### src/rtl/lpc_cycle_fifo_pkg.sv
// ============================================================================
// lpc_cycle_fifo_pkg : LPC cycle-record field layout and FIFO control states
// Revision 1.0
// ============================================================================
`default_nettype none

package lpc_cycle_fifo_pkg;

  // Cycle-type codes carried in tdata[1:0]
  localparam logic [1:0] LPC_CYC_NONE = 2'b00;
  localparam logic [1:0] LPC_CYC_WR   = 2'b01;
  localparam logic [1:0] LPC_CYC_RD   = 2'b11;

  // Cycle-record field bounds
  localparam int TD_ADDR_HI = 27;
  localparam int TD_ADDR_LO = 12;
  localparam int TD_DATA_HI = 11;
  localparam int TD_DATA_LO = 4;
  localparam int TD_TYPE_HI = 1;
  localparam int TD_TYPE_LO = 0;

  // FIFO control state encoding
  localparam int         FIFO_ST_W    = 2;
  localparam logic [1:0] FIFO_EMPTY   = 2'd0;
  localparam logic [1:0] FIFO_PARTIAL = 2'd1;
  localparam logic [1:0] FIFO_FULL    = 2'd2;

  function automatic logic rec_is_none(input logic [31:0] rec);
    return rec[TD_TYPE_HI:TD_TYPE_LO] == LPC_CYC_NONE;
  endfunction

endpackage

`default_nettype wire

### src/rtl/lpc_fifo_ram.sv
// ============================================================================
// lpc_fifo_ram : DEPTH x WIDTH storage, synchronous write, asynchronous read
// Revision 1.0
// ============================================================================
`default_nettype none

module lpc_fifo_ram #(
  parameter int DEPTH = 16,
  parameter int WIDTH = 32
) (
  input  logic                     clk_i,
  input  logic                     we_i,
  input  logic [$clog2(DEPTH)-1:0] waddr_i,
  input  logic [WIDTH-1:0]         wdata_i,
  input  logic [$clog2(DEPTH)-1:0] raddr_i,
  output logic [WIDTH-1:0]         rdata_o
);

  logic [WIDTH-1:0] mem [DEPTH];

  always_ff @(posedge clk_i) begin
    if (we_i) begin
      mem[waddr_i] <= wdata_i;
    end
  end

  assign rdata_o = mem[raddr_i];

endmodule

`default_nettype wire

### src/rtl/lpc_cycle_fifo.sv
// ============================================================================
// lpc_cycle_fifo : edge-triggered LPC cycle-record FIFO with overflow counting
// Revision 1.0
// ============================================================================
`default_nettype none

module lpc_cycle_fifo
  import lpc_cycle_fifo_pkg::*;
#(
  parameter int DEPTH       = 16,
  parameter int FILTER_NONE = 1
) (
  input  logic                     clk_i,
  input  logic                     rst_i,
  input  logic [31:0]              tdata_i,
  input  logic                     ready_i,
  output logic [31:0]              m_tdata_o,
  output logic                     m_tvalid_o,
  input  logic                     m_tready_i,
  output logic [$clog2(DEPTH):0]   count_o,
  output logic                     overflow_o,
  output logic [15:0]              drop_cnt_o,
  input  logic                     clear_i
);

  localparam int PW = $clog2(DEPTH);
  localparam int CW = PW + 1;

  logic                 ready_q,    ready_d;
  logic [PW-1:0]        wr_ptr_q,   wr_ptr_d;
  logic [PW-1:0]        rd_ptr_q,   rd_ptr_d;
  logic [CW-1:0]        count_q,    count_d;
  logic [FIFO_ST_W-1:0] state_q,    state_d;
  logic                 overflow_q, overflow_d;
  logic [15:0]          drop_cnt_q, drop_cnt_d;

  logic        fifo_full;
  logic        fifo_empty;
  logic        push_req;
  logic        pop;
  logic        wr_en;
  logic        drop;
  logic [31:0] rd_data;

  lpc_fifo_ram #(
    .DEPTH (DEPTH),
    .WIDTH (32)
  ) u_ram (
    .clk_i   (clk_i),
    .we_i    (wr_en),
    .waddr_i (wr_ptr_q),
    .wdata_i (tdata_i),
    .raddr_i (rd_ptr_q),
    .rdata_o (rd_data)
  );

  always_ff @(posedge clk_i or posedge rst_i) begin
    if (rst_i) begin
      ready_q    <= 1'b0;
      wr_ptr_q   <= '0;
      rd_ptr_q   <= '0;
      count_q    <= '0;
      overflow_q <= 1'b0;
      drop_cnt_q <= '0;
    end else begin
      ready_q    <= ready_d;
      wr_ptr_q   <= wr_ptr_d;
      rd_ptr_q   <= rd_ptr_d;
      count_q    <= count_d;
      overflow_q <= overflow_d;
      drop_cnt_q <= drop_cnt_d;
    end
  end

  // A type-none record is ignored before it can consume a slot or count as a drop
  always_comb begin
    ready_d  = ready_i;
    push_req = ready_i & ~ready_q & ~((FILTER_NONE != 0) & rec_is_none(tdata_i));
    pop      = ~fifo_empty & m_tready_i;
    wr_en    = push_req & (~fifo_full | pop);
    drop     = push_req & fifo_full & ~pop;

    wr_ptr_d = wr_en ? wr_ptr_q + PW'(1) : wr_ptr_q;
    rd_ptr_d = pop   ? rd_ptr_q + PW'(1) : rd_ptr_q;

    case ({wr_en, pop})
      2'b10:   count_d = count_q + CW'(1);
      2'b01:   count_d = count_q - CW'(1);
      default: count_d = count_q;
    endcase

    overflow_d = overflow_q;
    drop_cnt_d = drop_cnt_q;
    if (drop) begin
      overflow_d = 1'b1;
      if (clear_i) begin
        drop_cnt_d = 16'd1;
      end else if (drop_cnt_q != 16'hFFFF) begin
        drop_cnt_d = drop_cnt_q + 16'd1;
      end
    end else if (clear_i) begin
      overflow_d = 1'b0;
      drop_cnt_d = '0;
    end
  end

  always_ff @(posedge clk_i or posedge rst_i) begin
    if (rst_i) begin
      state_q <= FIFO_EMPTY;
    end else begin
      state_q <= state_d;
    end
  end

  always_comb begin
    if (count_d == '0) begin
      state_d = FIFO_EMPTY;
    end else if (count_d == CW'(DEPTH)) begin
      state_d = FIFO_FULL;
    end else begin
      state_d = FIFO_PARTIAL;
    end
  end

  always_comb begin
    fifo_empty = (state_q == FIFO_EMPTY);
    fifo_full  = (state_q == FIFO_FULL);
  end

  assign m_tvalid_o = ~fifo_empty;
  assign m_tdata_o  = fifo_empty ? 32'd0 : rd_data;
  assign count_o    = count_q;
  assign overflow_o = overflow_q;
  assign drop_cnt_o = drop_cnt_q;

endmodule

`default_nettype wire

### config.mk
export PLATFORM = ihp-sg13g2
export DESIGN_NAME = lpc_cycle_fifo
export DESIGN_NICKNAME = d
export VERILOG_FILES = /design/src/rtl/lpc_cycle_fifo_pkg.sv /design/src/rtl/lpc_fifo_ram.sv /design/src/rtl/lpc_cycle_fifo.sv
export SDC_FILE = /design/constraint.sdc
export NUM_CORES = 1
export LEC_CHECK = 0
export BUFFER_PORTS_ARGS = -buffer_cell sg13g2_buf_2
export CAP_MARGIN = 10
export CORE_AREA = 18 18 380 347
export DETAILED_ROUTE_END_ITERATION = 12
export DIE_AREA = 0 0 398 365
export PLACE_DENSITY_LB_ADDON = 0.2
export SLEW_MARGIN = 20
export SYNTH_ARGS = -nofsm -noshare
export SYNTH_HDL_FRONTEND = slang
export SYNTH_SLANG_ARGS = --single-unit
### constraint.sdc
create_clock -name clk_i -period 1.75 [get_ports clk_i]
set_input_delay 0.4375 -clock clk_i [delete_from_list [all_inputs] [get_ports clk_i]]
set_output_delay 0.4375 -clock clk_i [all_outputs]
set_load 0.005 [all_outputs]
==> impl_metrics.yaml, run 1 <==
floorplanning:
  die_area_sq_um: 145000
  nWellTaps: 0
  rows: 86
  io_pins: 92
  die_w_um: 398
  start_util: 0.399
  core_sq_um: 117000
  fp.dieH_um: 365
clock_tree:
  cts_inserted_buffers: 86
  htree_levels: 4
  clk_pin_slew_ps: 30
  clk_latency_ps: 340
  cts_sinks: 545
  cts_root_buffer: "buf_16"
  cts_hold_buffers: 0
  clock_path_buffers: 3
  cts_tree: "done"
synth:
  synth_xor_area_frac: 0.00557
  syn_area_per_cell_sq_um: 26.0
  yosysTopAreaCell: "dfrbpq_1"
  yosys.area_share.simple: 0.0370
  synth_comb_area_leader: "multiplexers"
  yosysWarnings: 1
  synth_top_cells_by_area: "dfrbpq_1 57%, mux2_1 22%, mux4_1 7.8%"
  ys_ff_latch: 545
  yosysSeqAreaShare: 0.570
  synth_mux_area_frac: 0.294
  ys.flop_type: "dfrbpq_1"
  syn_inst: 1806
  ys_types: 34
  synth.cell_area_sq_um: 46900
  netlist.area_leader.share: 0.570
  synth_compound_area_frac: 0.0333
worst_setup_path:
  cp-startpoint: "state_q[1]"
  critPathMostFrequentCell: "buf_2"
  slowest_stage: "dfrbpq_2"
  end_kind: "output port"
  crit_required_ps: 1310
  cp_slowest_stage_delay_ps: 180
  reg2reg_slack_ps: 170
  worstPathArrival_ps: 1560
  crit_buf_inv: 6
  reg2reg_depth: 9
  worstPathCellList: "nor2_2 > or2_1 > buf_1 > buf_8 > buf_4 > buf_2 > nor3_1 > buf_2 > a22oi_1 > o21ai_1 > buf_2"
  cp_max_fo: 7
  worstSetupStartpointType: "register"
  rr_endpoint: "u_ram.mem[3][22]"
  r2r-start: "state_q[1]"
  path_class: "reg -> out"
  path_delay_family: "buffers and inverters"
cells_and_area:
  area_growth_pct: 23.5
  seq_area_sq_um: 26700
  fin_nets: 2641
  layout_commonest_cell: "mux2_1"
  fin_area_sq_um: 57900
  num_antenna_cells: 0
  layout.cells.non_filler: 2615
  fillers: 6300
  multi_input_area_sq_um: 17600
  final_cell_mix: "558 x mux2_1, 541 x dfrbpq_1, 512 x tiehi"
  final_layout_size_suffix_gt1_frac: 0.161
timing:
  report.final.hold_viol_count: 0
  fin_skew_ps: 11.0
  final-max-slew-violation-count: 0
  fmax_ghz: 0.501
  whs_ps: 199
  finalCritPeriodShare: 1.14
  drv_fanout: 1
  rsz0062_at_grt: "yes"
  relSlewSlack: 0.877
  tightest_slew_ps: 309
  final.setup.worst_slack_ps: -247
  layout_min_cycle_time_ps: 2000
  setup_violations: 32
run_status:
  violations: "max-fanout violations, negative setup slack"
  status: "finished, violations left"
place:
  place_inst: 2496
  dp_hpwl_mm: 65.2
  finalWeightedCongestion: 0.479
  port_buffers: 91
  post-place-ws_ps: -128
  dpl_cell_area_sq_um: 52300
global_routing:
  grt_pass1_vias: 17300
  grt_use_total: 0.0784
  antenna_found_initial: 0
  grt_overflow: 0
  grt_max_degree: 17
  grt_pass1_wl_mm: 132
job:
  drv_cap: 0
routing:
  wl_per_cell_um: 33.4
  drc: 0
  totalWireLength_mm: 87.3
  ant_nets: 0
  drtIter0Drc: 497
  drtPass1Iterations: 4
  vias: 15400
  via_per_inst: 5.88
power_and_ir_drop:
  irDropWorstVdd_mv: 13.7
  leakage_uw: 4.17
  powerDensity_nw_per_um2: 896
min_path:
  min_path_cells: 1
  min_path_type: "in -> reg"
  min_to: "ready_q"
  hp-start: "ready_i"
## per-stage QoR
step	TNS, ps	util	total power (uW)
after floorplan	0	-	34500
after global placement	-1700	0.445	38600
after detailed placement	-1660	0.445	38900
after CTS	-8920	0.490	51900
after global routing	-11210	0.493	54000
final	-5680	0.493	51900
## layout make-up
cell class / instances / share of cell area
Sequential cell: 545 / 0.461
Tie cell: 512 / 0.0642
Clock buffer: 98 / 0.0768
Inverter: 14 / 0.00138
Timing Repair Buffer: 414 / 0.0930
Multi-Input combinational cell: 1031 / 0.303
Clock inverter: 1 / 0.0000940
## synth_stat cells, types with 4 or more instances
cell	n
buf_1	102
nand2_1	22
dfrbpq_1	545
buf_16	4
buf_2	37
mux2_1	558
nor3_1	33
nand3_1	13
mux4_1	96
and2_1	13
inv_1	13
buf_8	49
nor2b_1	8
a22oi_1	32
nor4_1	6
or2_1	4
nor2_1	64
a221oi_1	12
xor2_1	7
and4_1	4
xnor2_1	11
nand2b_1	23
nand4_1	4
a21oi_1	50
o21ai_1	62
buf_4	23
## worst register-to-register path, delay by kind of cell, from the launching register on
family | cells | stage delay, ps
buffers and inverters | 4 | 530
and+or+nand+nor | 3 | 460
DFF | 1 | 180
AOI/OAI and AO/OA | 1 | 150
muxes | 1 | 140
## worst max-delay path by stage
| stage | end | slack [ps] | cells after the start |
|---|---|---|---|
| 6_report | m_tdata_o[25] | -250 | 11 |
| 5_1_grt | m_tdata_o[12] | -440 | 9 |
| 4_1_cts | m_tdata_o[12] | -380 | 9 |
| 3_5_place_dp | m_tdata_o[0] | -130 | 8 |
| 3_3_place_gp | m_tdata_o[0] | -140 | 8 |
| 2_1_floorplan | u_ram.mem[15][10] | 190 | 10 |
## per-layer routing
| metal | track usage | routed length (um) | up-vias |
|---|---|---|---|
| Metal2 | 0.180 | 44800 | 7140 |
| Metal4 | 0.000321 | 444 | 4 |
| Metal3 | 0.137 | 42000 | 99 |
| Metal5 | 0 | 21 | - |
| Metal1 | - | - | 8138 |
## state kept, by name (all words and copies together), names as in the netlist
register,count
count_o,5
drop_cnt_o,16
overflow_o,1
rd_ptr_q,4
ready_q,1
state_q,2
u_ram.mem,512
wr_ptr_q,4
## cells by family (layout without fill, tap and decap cells)
family / Yosys count / after routing
other: 1 / 512
XOR/XNOR: 18 / 18
buffers and inverters: 229 / 527
AO/OA/AOI/OAI: 158 / 158
AND/OR/NAND/NOR: 201 / 201
multiplexers: 654 / 654
flip-flops: 545 / 545
## report_power, final
part	switching [uW]	internal, uW	total [uW]
Clock	3900	8120	12000
Sequential	1800	24100	25900
Combinational	5340	8670	14000
Total	11000	40900	51900
## timing repair
item | 4_1_cts | 5_1_grt
endpoints found under the setup margin | 32 | 35
pin swaps | 33 | 25
gates resized for setup | 100 | 44
setup buffers | 12 | 13
gates cloned | 0 | 0
(Power assumes the default switching activity.)
==> run 2, diff against run 1 <==
==> constraint.sdc (replaced) <==
create_clock -name clk_i -period 2.31 [get_ports clk_i]
set_input_delay 0.5775 -clock clk_i [delete_from_list [all_inputs] [get_ports clk_i]]
set_output_delay 0.5775 -clock clk_i [all_outputs]
set_load 0.005 [all_outputs]
==> impl_metrics.yaml, run 2 (same netlist as run 1, synthesis figures left out) <==
timing:
  layout_min_cycle_time_ps: 2220
  fmax_ghz: 0.451
  rsz0062_at_grt: "yes"
  fin_setup_tns_ps: 0
  fin_skew_ps: 7.52
  report.final.hold_viol_count: 0
  setup_violations: 0
  final.setup.worst_slack_ps: 94.7
  finalCritPeriodShare: 0.959
  drv_fanout: 1
  whs_ps: 290
  final-max-slew-violation-count: 0
  relSlewSlack: 0.801
  tightest_slew_ps: 499
min_path:
  hp-start: "rd_ptr_q[3]"
  min_path_type: "reg -> reg"
  min_to: "rd_ptr_q[3]"
  min_path_cells: 1
clock_tree:
  cts_hold_buffers: 0
  htree_levels: 4
  clock_path_buffers: 3
  clk_latency_ps: 340
  cts_root_buffer: "buf_16"
  cts_inserted_buffers: 86
  cts_sinks: 545
  cts_tree: "done"
  clk_pin_slew_ps: 20
cells_and_area:
  largest_register_ffs: 512
  fin_nets: 2607
  layout_commonest_cell: "mux2_1"
  fillers: 6430
  num_antenna_cells: 0
  area_growth_pct: 20.6
  layout.cells.non_filler: 2581
  seq_area_sq_um: 26700
  largest_register: "u_ram.mem"
  final_layout_size_suffix_gt1_frac: 0.147
  multi_input_area_sq_um: 17600
  final_cell_mix: "558 x mux2_1, 540 x dfrbpq_1, 512 x tiehi"
worst_setup_path:
  crit_required_ps: 1730
  cp_max_fo: 7
  worstPathCellList: "buf_8 > buf_8 > buf_16 > buf_16 > nand2b_1 > o21ai_1 > a221oi_1 > buf_1 > a22oi_1 > o21ai_1 > buf_2"
  reg2reg_depth: 8
  worstPathArrival_ps: 1640
  reg2reg_slack_ps: 400
  slowest_stage: "dfrbpq_2"
  rr_endpoint: "u_ram.mem[11][26]"
  crit_buf_inv: 6
  path_delay_family: "buffers and inverters"
  cp_slowest_stage_delay_ps: 250
  worstSetupStartpointType: "register"
  path_class: "reg -> out"
  end_kind: "output port"
  r2r-start: "state_q[1]"
power_and_ir_drop:
  power_frac_comb: 0.262
  power.internal_uw: 30500
  irDropWorstVdd_mv: 9.52
  p_seq_frac: 0.503
  p_sw_frac: 0.216
  clkPwrFrac: 0.235
  powerDensity_nw_per_um2: 689
  leakage_uw: 4.22
  p_switching_uw: 8400
routing:
  ant_nets: 0
  drtIter0Drc: 599
  drc: 0
  totalWireLength_mm: 87.9
  vias: 15500
  via_per_inst: 5.99
  wl_per_cell_um: 34.1
  drtPass1Iterations: 6
floorplanning:
  nWellTaps: 0
  die_area_sq_um: 145000
  io_pins: 92
  start_util: 0.399
  rows: 86
  core_sq_um: 117000
  die_w_um: 398
  fp.dieH_um: 365
place:
  port_buffers: 91
  dp_hpwl_mm: 64.3
  post-place-ws_ps: -1.04
  finalWeightedCongestion: 0.476
  place_inst: 2445
run_status:
  violations: "max-fanout violations"
  status: "finished, violations left"
global_routing:
  antenna_found_initial: 0
  grt_pass1_wl_mm: 132
  grt_overflow: 0
  grt_pass1_vias: 17200
  grt_max_degree: 17
  grt_use_total: 0.0787
job:
  drv_cap: 0
-- run 2: changes by cell type in the layout (fill, tap and decap cells not counted), moves of 3 or more --
| cell | change |
|---|---|
| buf_8 | -22 |
| buf_4 | -20 |
| buf_2 | +18 |
| buf_16 | -17 |
| buf_1 | +7 |
| nor3_1 | +3 |
| nor3_2 | -3 |
-- run 2: layer usage --
layer	wire length (um)	vias up	GRT usage
Metal1	-	8062	-
Metal2	45300	7280	0.181
Metal3	41900	109	0.137
Metal4	688	3	0.000204
Metal5	12	-	0
-- run 2: power by group through the flow --
stage	Clock [uW]	Combinational (uW)	Sequential, uW
after floorplan	0	7050	19100
after global placement	0	9300	19600
after detailed placement	0	9390	19700
after CTS	9230	9800	19600
after global routing	9590	11000	19900
final	9150	10200	19600
-- run 2: timing repair --
| item | CTS | global route |
|---|---|---|
| resized for setup | 66 | 64 |
| endpoints found under the setup margin | 32 | 32 |
| pin swaps | 12 | 36 |
| setup buffers | 16 | 21 |
| gates cloned | 0 | 0 |
-- run 2: worst max path at each step --
| stage | end | start | cells past startpoint |
|---|---|---|---|
| global placement | u_ram.mem[4][26] | tdata_i[1] | 7 |
| finish | m_tdata_o[29] | rd_ptr_q[0] | 11 |
| CTS | m_tdata_o[16] | rd_ptr_q[0] | 7 |
| detailed placement | u_ram.mem[11][26] | tdata_i[1] | 8 |
| floorplan | u_ram.mem[15][10] | m_tready_i | 10 |
| global route | m_tdata_o[27] | rd_ptr_q[0] | 9 |
-- run 2: metrics by stage --
stage / area, sq um / utilization / power, uW
floorplan: 50600 / - / 26200
global placement: 50900 / 0.434 / 28900
detailed placement: 50900 / 0.434 / 29100
CTS: 55900 / 0.475 / 38700
global route: 56500 / 0.481 / 40500
finish: 56500 / 0.481 / 38900
-- run 2: area by class of cell --
| class | instances | area share |
|---|---|---|
| Sequential cell | 545 | 0.473 |
| Tie cell | 512 | 0.0657 |
| Inverter | 14 | 0.00138 |
| Multi-Input combinational cell | 1031 | 0.311 |
| Clock buffer | 98 | 0.0786 |
| Clock inverter | 1 | 0.0000963 |
| Timing Repair Buffer | 380 | 0.0711 |
==> run 3, diff against run 2 <==
==> constraint.sdc (replaced) <==
create_clock -name clk_i -period 2.4 [get_ports clk_i]
set_input_delay 0.6 -clock clk_i [delete_from_list [all_inputs] [get_ports clk_i]]
set_output_delay 0.6 -clock clk_i [all_outputs]
set_load 0.005 [all_outputs]
==> impl_metrics.yaml, run 3 (same netlist as run 1, synthesis figures left out) <==
clock_tree:
  clk_latency_ps: 340
  clk_pin_slew_ps: 20
  cts_root_buffer: "buf_16"
  clock_path_buffers: 3
  cts_hold_buffers: 0
  cts_sinks: 545
  cts_tree: "done"
  htree_levels: 4
  cts_inserted_buffers: 86
min_path:
  hp-start: "overflow_o"
  min_path_type: "reg -> reg"
global_routing:
  grt_overflow: 0
  grt_pass1_vias: 17100
  grt_max_degree: 17
  grt_use_total: 0.0789
  antenna_found_initial: 0
  grt_pass1_wl_mm: 131
cells_and_area:
  num_antenna_cells: 0
  largest_register_ffs: 512
  fin_nets: 2586
  final_layout_size_suffix_gt1_frac: 0.132
  layout_commonest_cell: "mux2_1"
  fin_area_sq_um: 55800
  fillers: 6425
  largest_register: "u_ram.mem"
  seq_area_sq_um: 26700
  final_cell_mix: "558 x mux2_1, 540 x dfrbpq_1, 512 x tiehi"
  area_growth_pct: 19.1
  multi_input_area_sq_um: 17500
worst_setup_path:
  crit_required_ps: 1800
  end_kind: "output port"
  worstSetupStartpointType: "register"
  worstPathArrival_ps: 1670
  path_class: "reg -> out"
  cp_max_fo: 7
  r2r-start: "state_q[1]"
  cp-startpoint: "rd_ptr_q[0]"
routing:
  via_per_inst: 5.92
  drtPass1Iterations: 4
  vias: 15200
  wl_metal2_mm: 45.4
  ant_nets: 0
  wl_per_cell_um: 34.3
  drtIter0Drc: 587
  drc: 0
  wl_metal3_mm: 41.7
  totalWireLength_mm: 87.9
  dr_wl_metal4_um: 744
timing:
  fin_skew_ps: 7.23
  tightest_slew_ps: 452
  layout_min_cycle_time_ps: 2270
  setup_violations: 0
  finalCritPeriodShare: 0.946
  report.final.hold_viol_count: 0
  fmax_ghz: 0.440
  final-max-slew-violation-count: 0
  rsz0062_at_grt: "yes"
  final.setup.worst_slack_ps: 130
  whs_ps: 297
  relSlewSlack: 0.820
  drv_fanout: 1
place:
  port_buffers: 91
  dpl_cell_area_sq_um: 50900
  post-place-ws_ps: -43.0
  dp_hpwl_mm: 65.6
  finalWeightedCongestion: 0.474
floorplanning:
  die_w_um: 398
  start_util: 0.399
  fp.dieH_um: 365
  rows: 86
  io_pins: 92
  die_area_sq_um: 145000
  nWellTaps: 0
  core_sq_um: 117000
power_and_ir_drop:
  powerDensity_nw_per_um2: 662
  leakage_uw: 4.25
  irDropWorstVdd_mv: 10.1
run_status:
  status: "finished, violations left"
  violations: "max-fanout violations"
job:
  drv_cap: 0
==> run 3: routing by layer <==
layer / GRT usage / vias to the layer above / part of all wire
Metal1: - / 8029 / -
Metal2: 0.182 / 7013 / 0.52
Metal3: 0.137 / 123 / 0.47
Metal4: 0.000204 / 2 / 0.0085
Metal5: 0 / - / 0.0010
==> run 3: timing repair <==
action,in CTS,in global routing
endpoints found under the hold margin,0,0
setup buffers,4,10
endpoints found under the setup margin,32,32
pin swaps,5,9
gates resized for setup,38,35
==> run 3: final cells by class <==
cell class                 instances  share of cell area
sequential                       545               0.478
tie                              512              0.0665
clock buffer                      98              0.0796
multi-input combinational       1031               0.313
inverter                          14             0.00140
timing repair buffer             359              0.0610
clock inverter                     1           0.0000975
==> run 3: worst max-delay path, cell delays in order, from the launching register on <==
cell      delay [ps]
dfrbpq_2         240
buf_8            130
buf_8             90
nand2b_1          40
o21ai_1           70
a221oi_1         290
a21oi_1           90
o21ai_1          250
buf_2            150
==> run 3: report_power, final <==
group          internal [uW]  switching (uW)  total [uW]
Clock                   5920            2880        8810
Combinational           5510            3750        9260
Sequential             17500            1350       18900
==> run 3: through the flow <==
stage                      util  std cells  TNS [ps]  power (uW)
after floorplan               -       2317         0       25200
final                     0.475       2560         0       37000
after CTS                 0.473       2550         0       37000
after global placement    0.434       2447      -435       27800
after detailed placement  0.434       2447      -576       28000
after global routing      0.475       2560     -53.2       38400
==> run 3: worst paths after layout <==
kind | to | slack (ps) | cells after the start
worst max-delay path | m_tdata_o[2] | 130 | 8
worst min-delay path | overflow_o | 300 | 2
min in group asynchronous | count_o[4] | 590 | 2
max in group asynchronous | drop_cnt_o[13] | 1320 | 4
worst min register to register | overflow_o | 300 | 2
worst max register to register | u_ram.mem[3][16] | 490 | 7
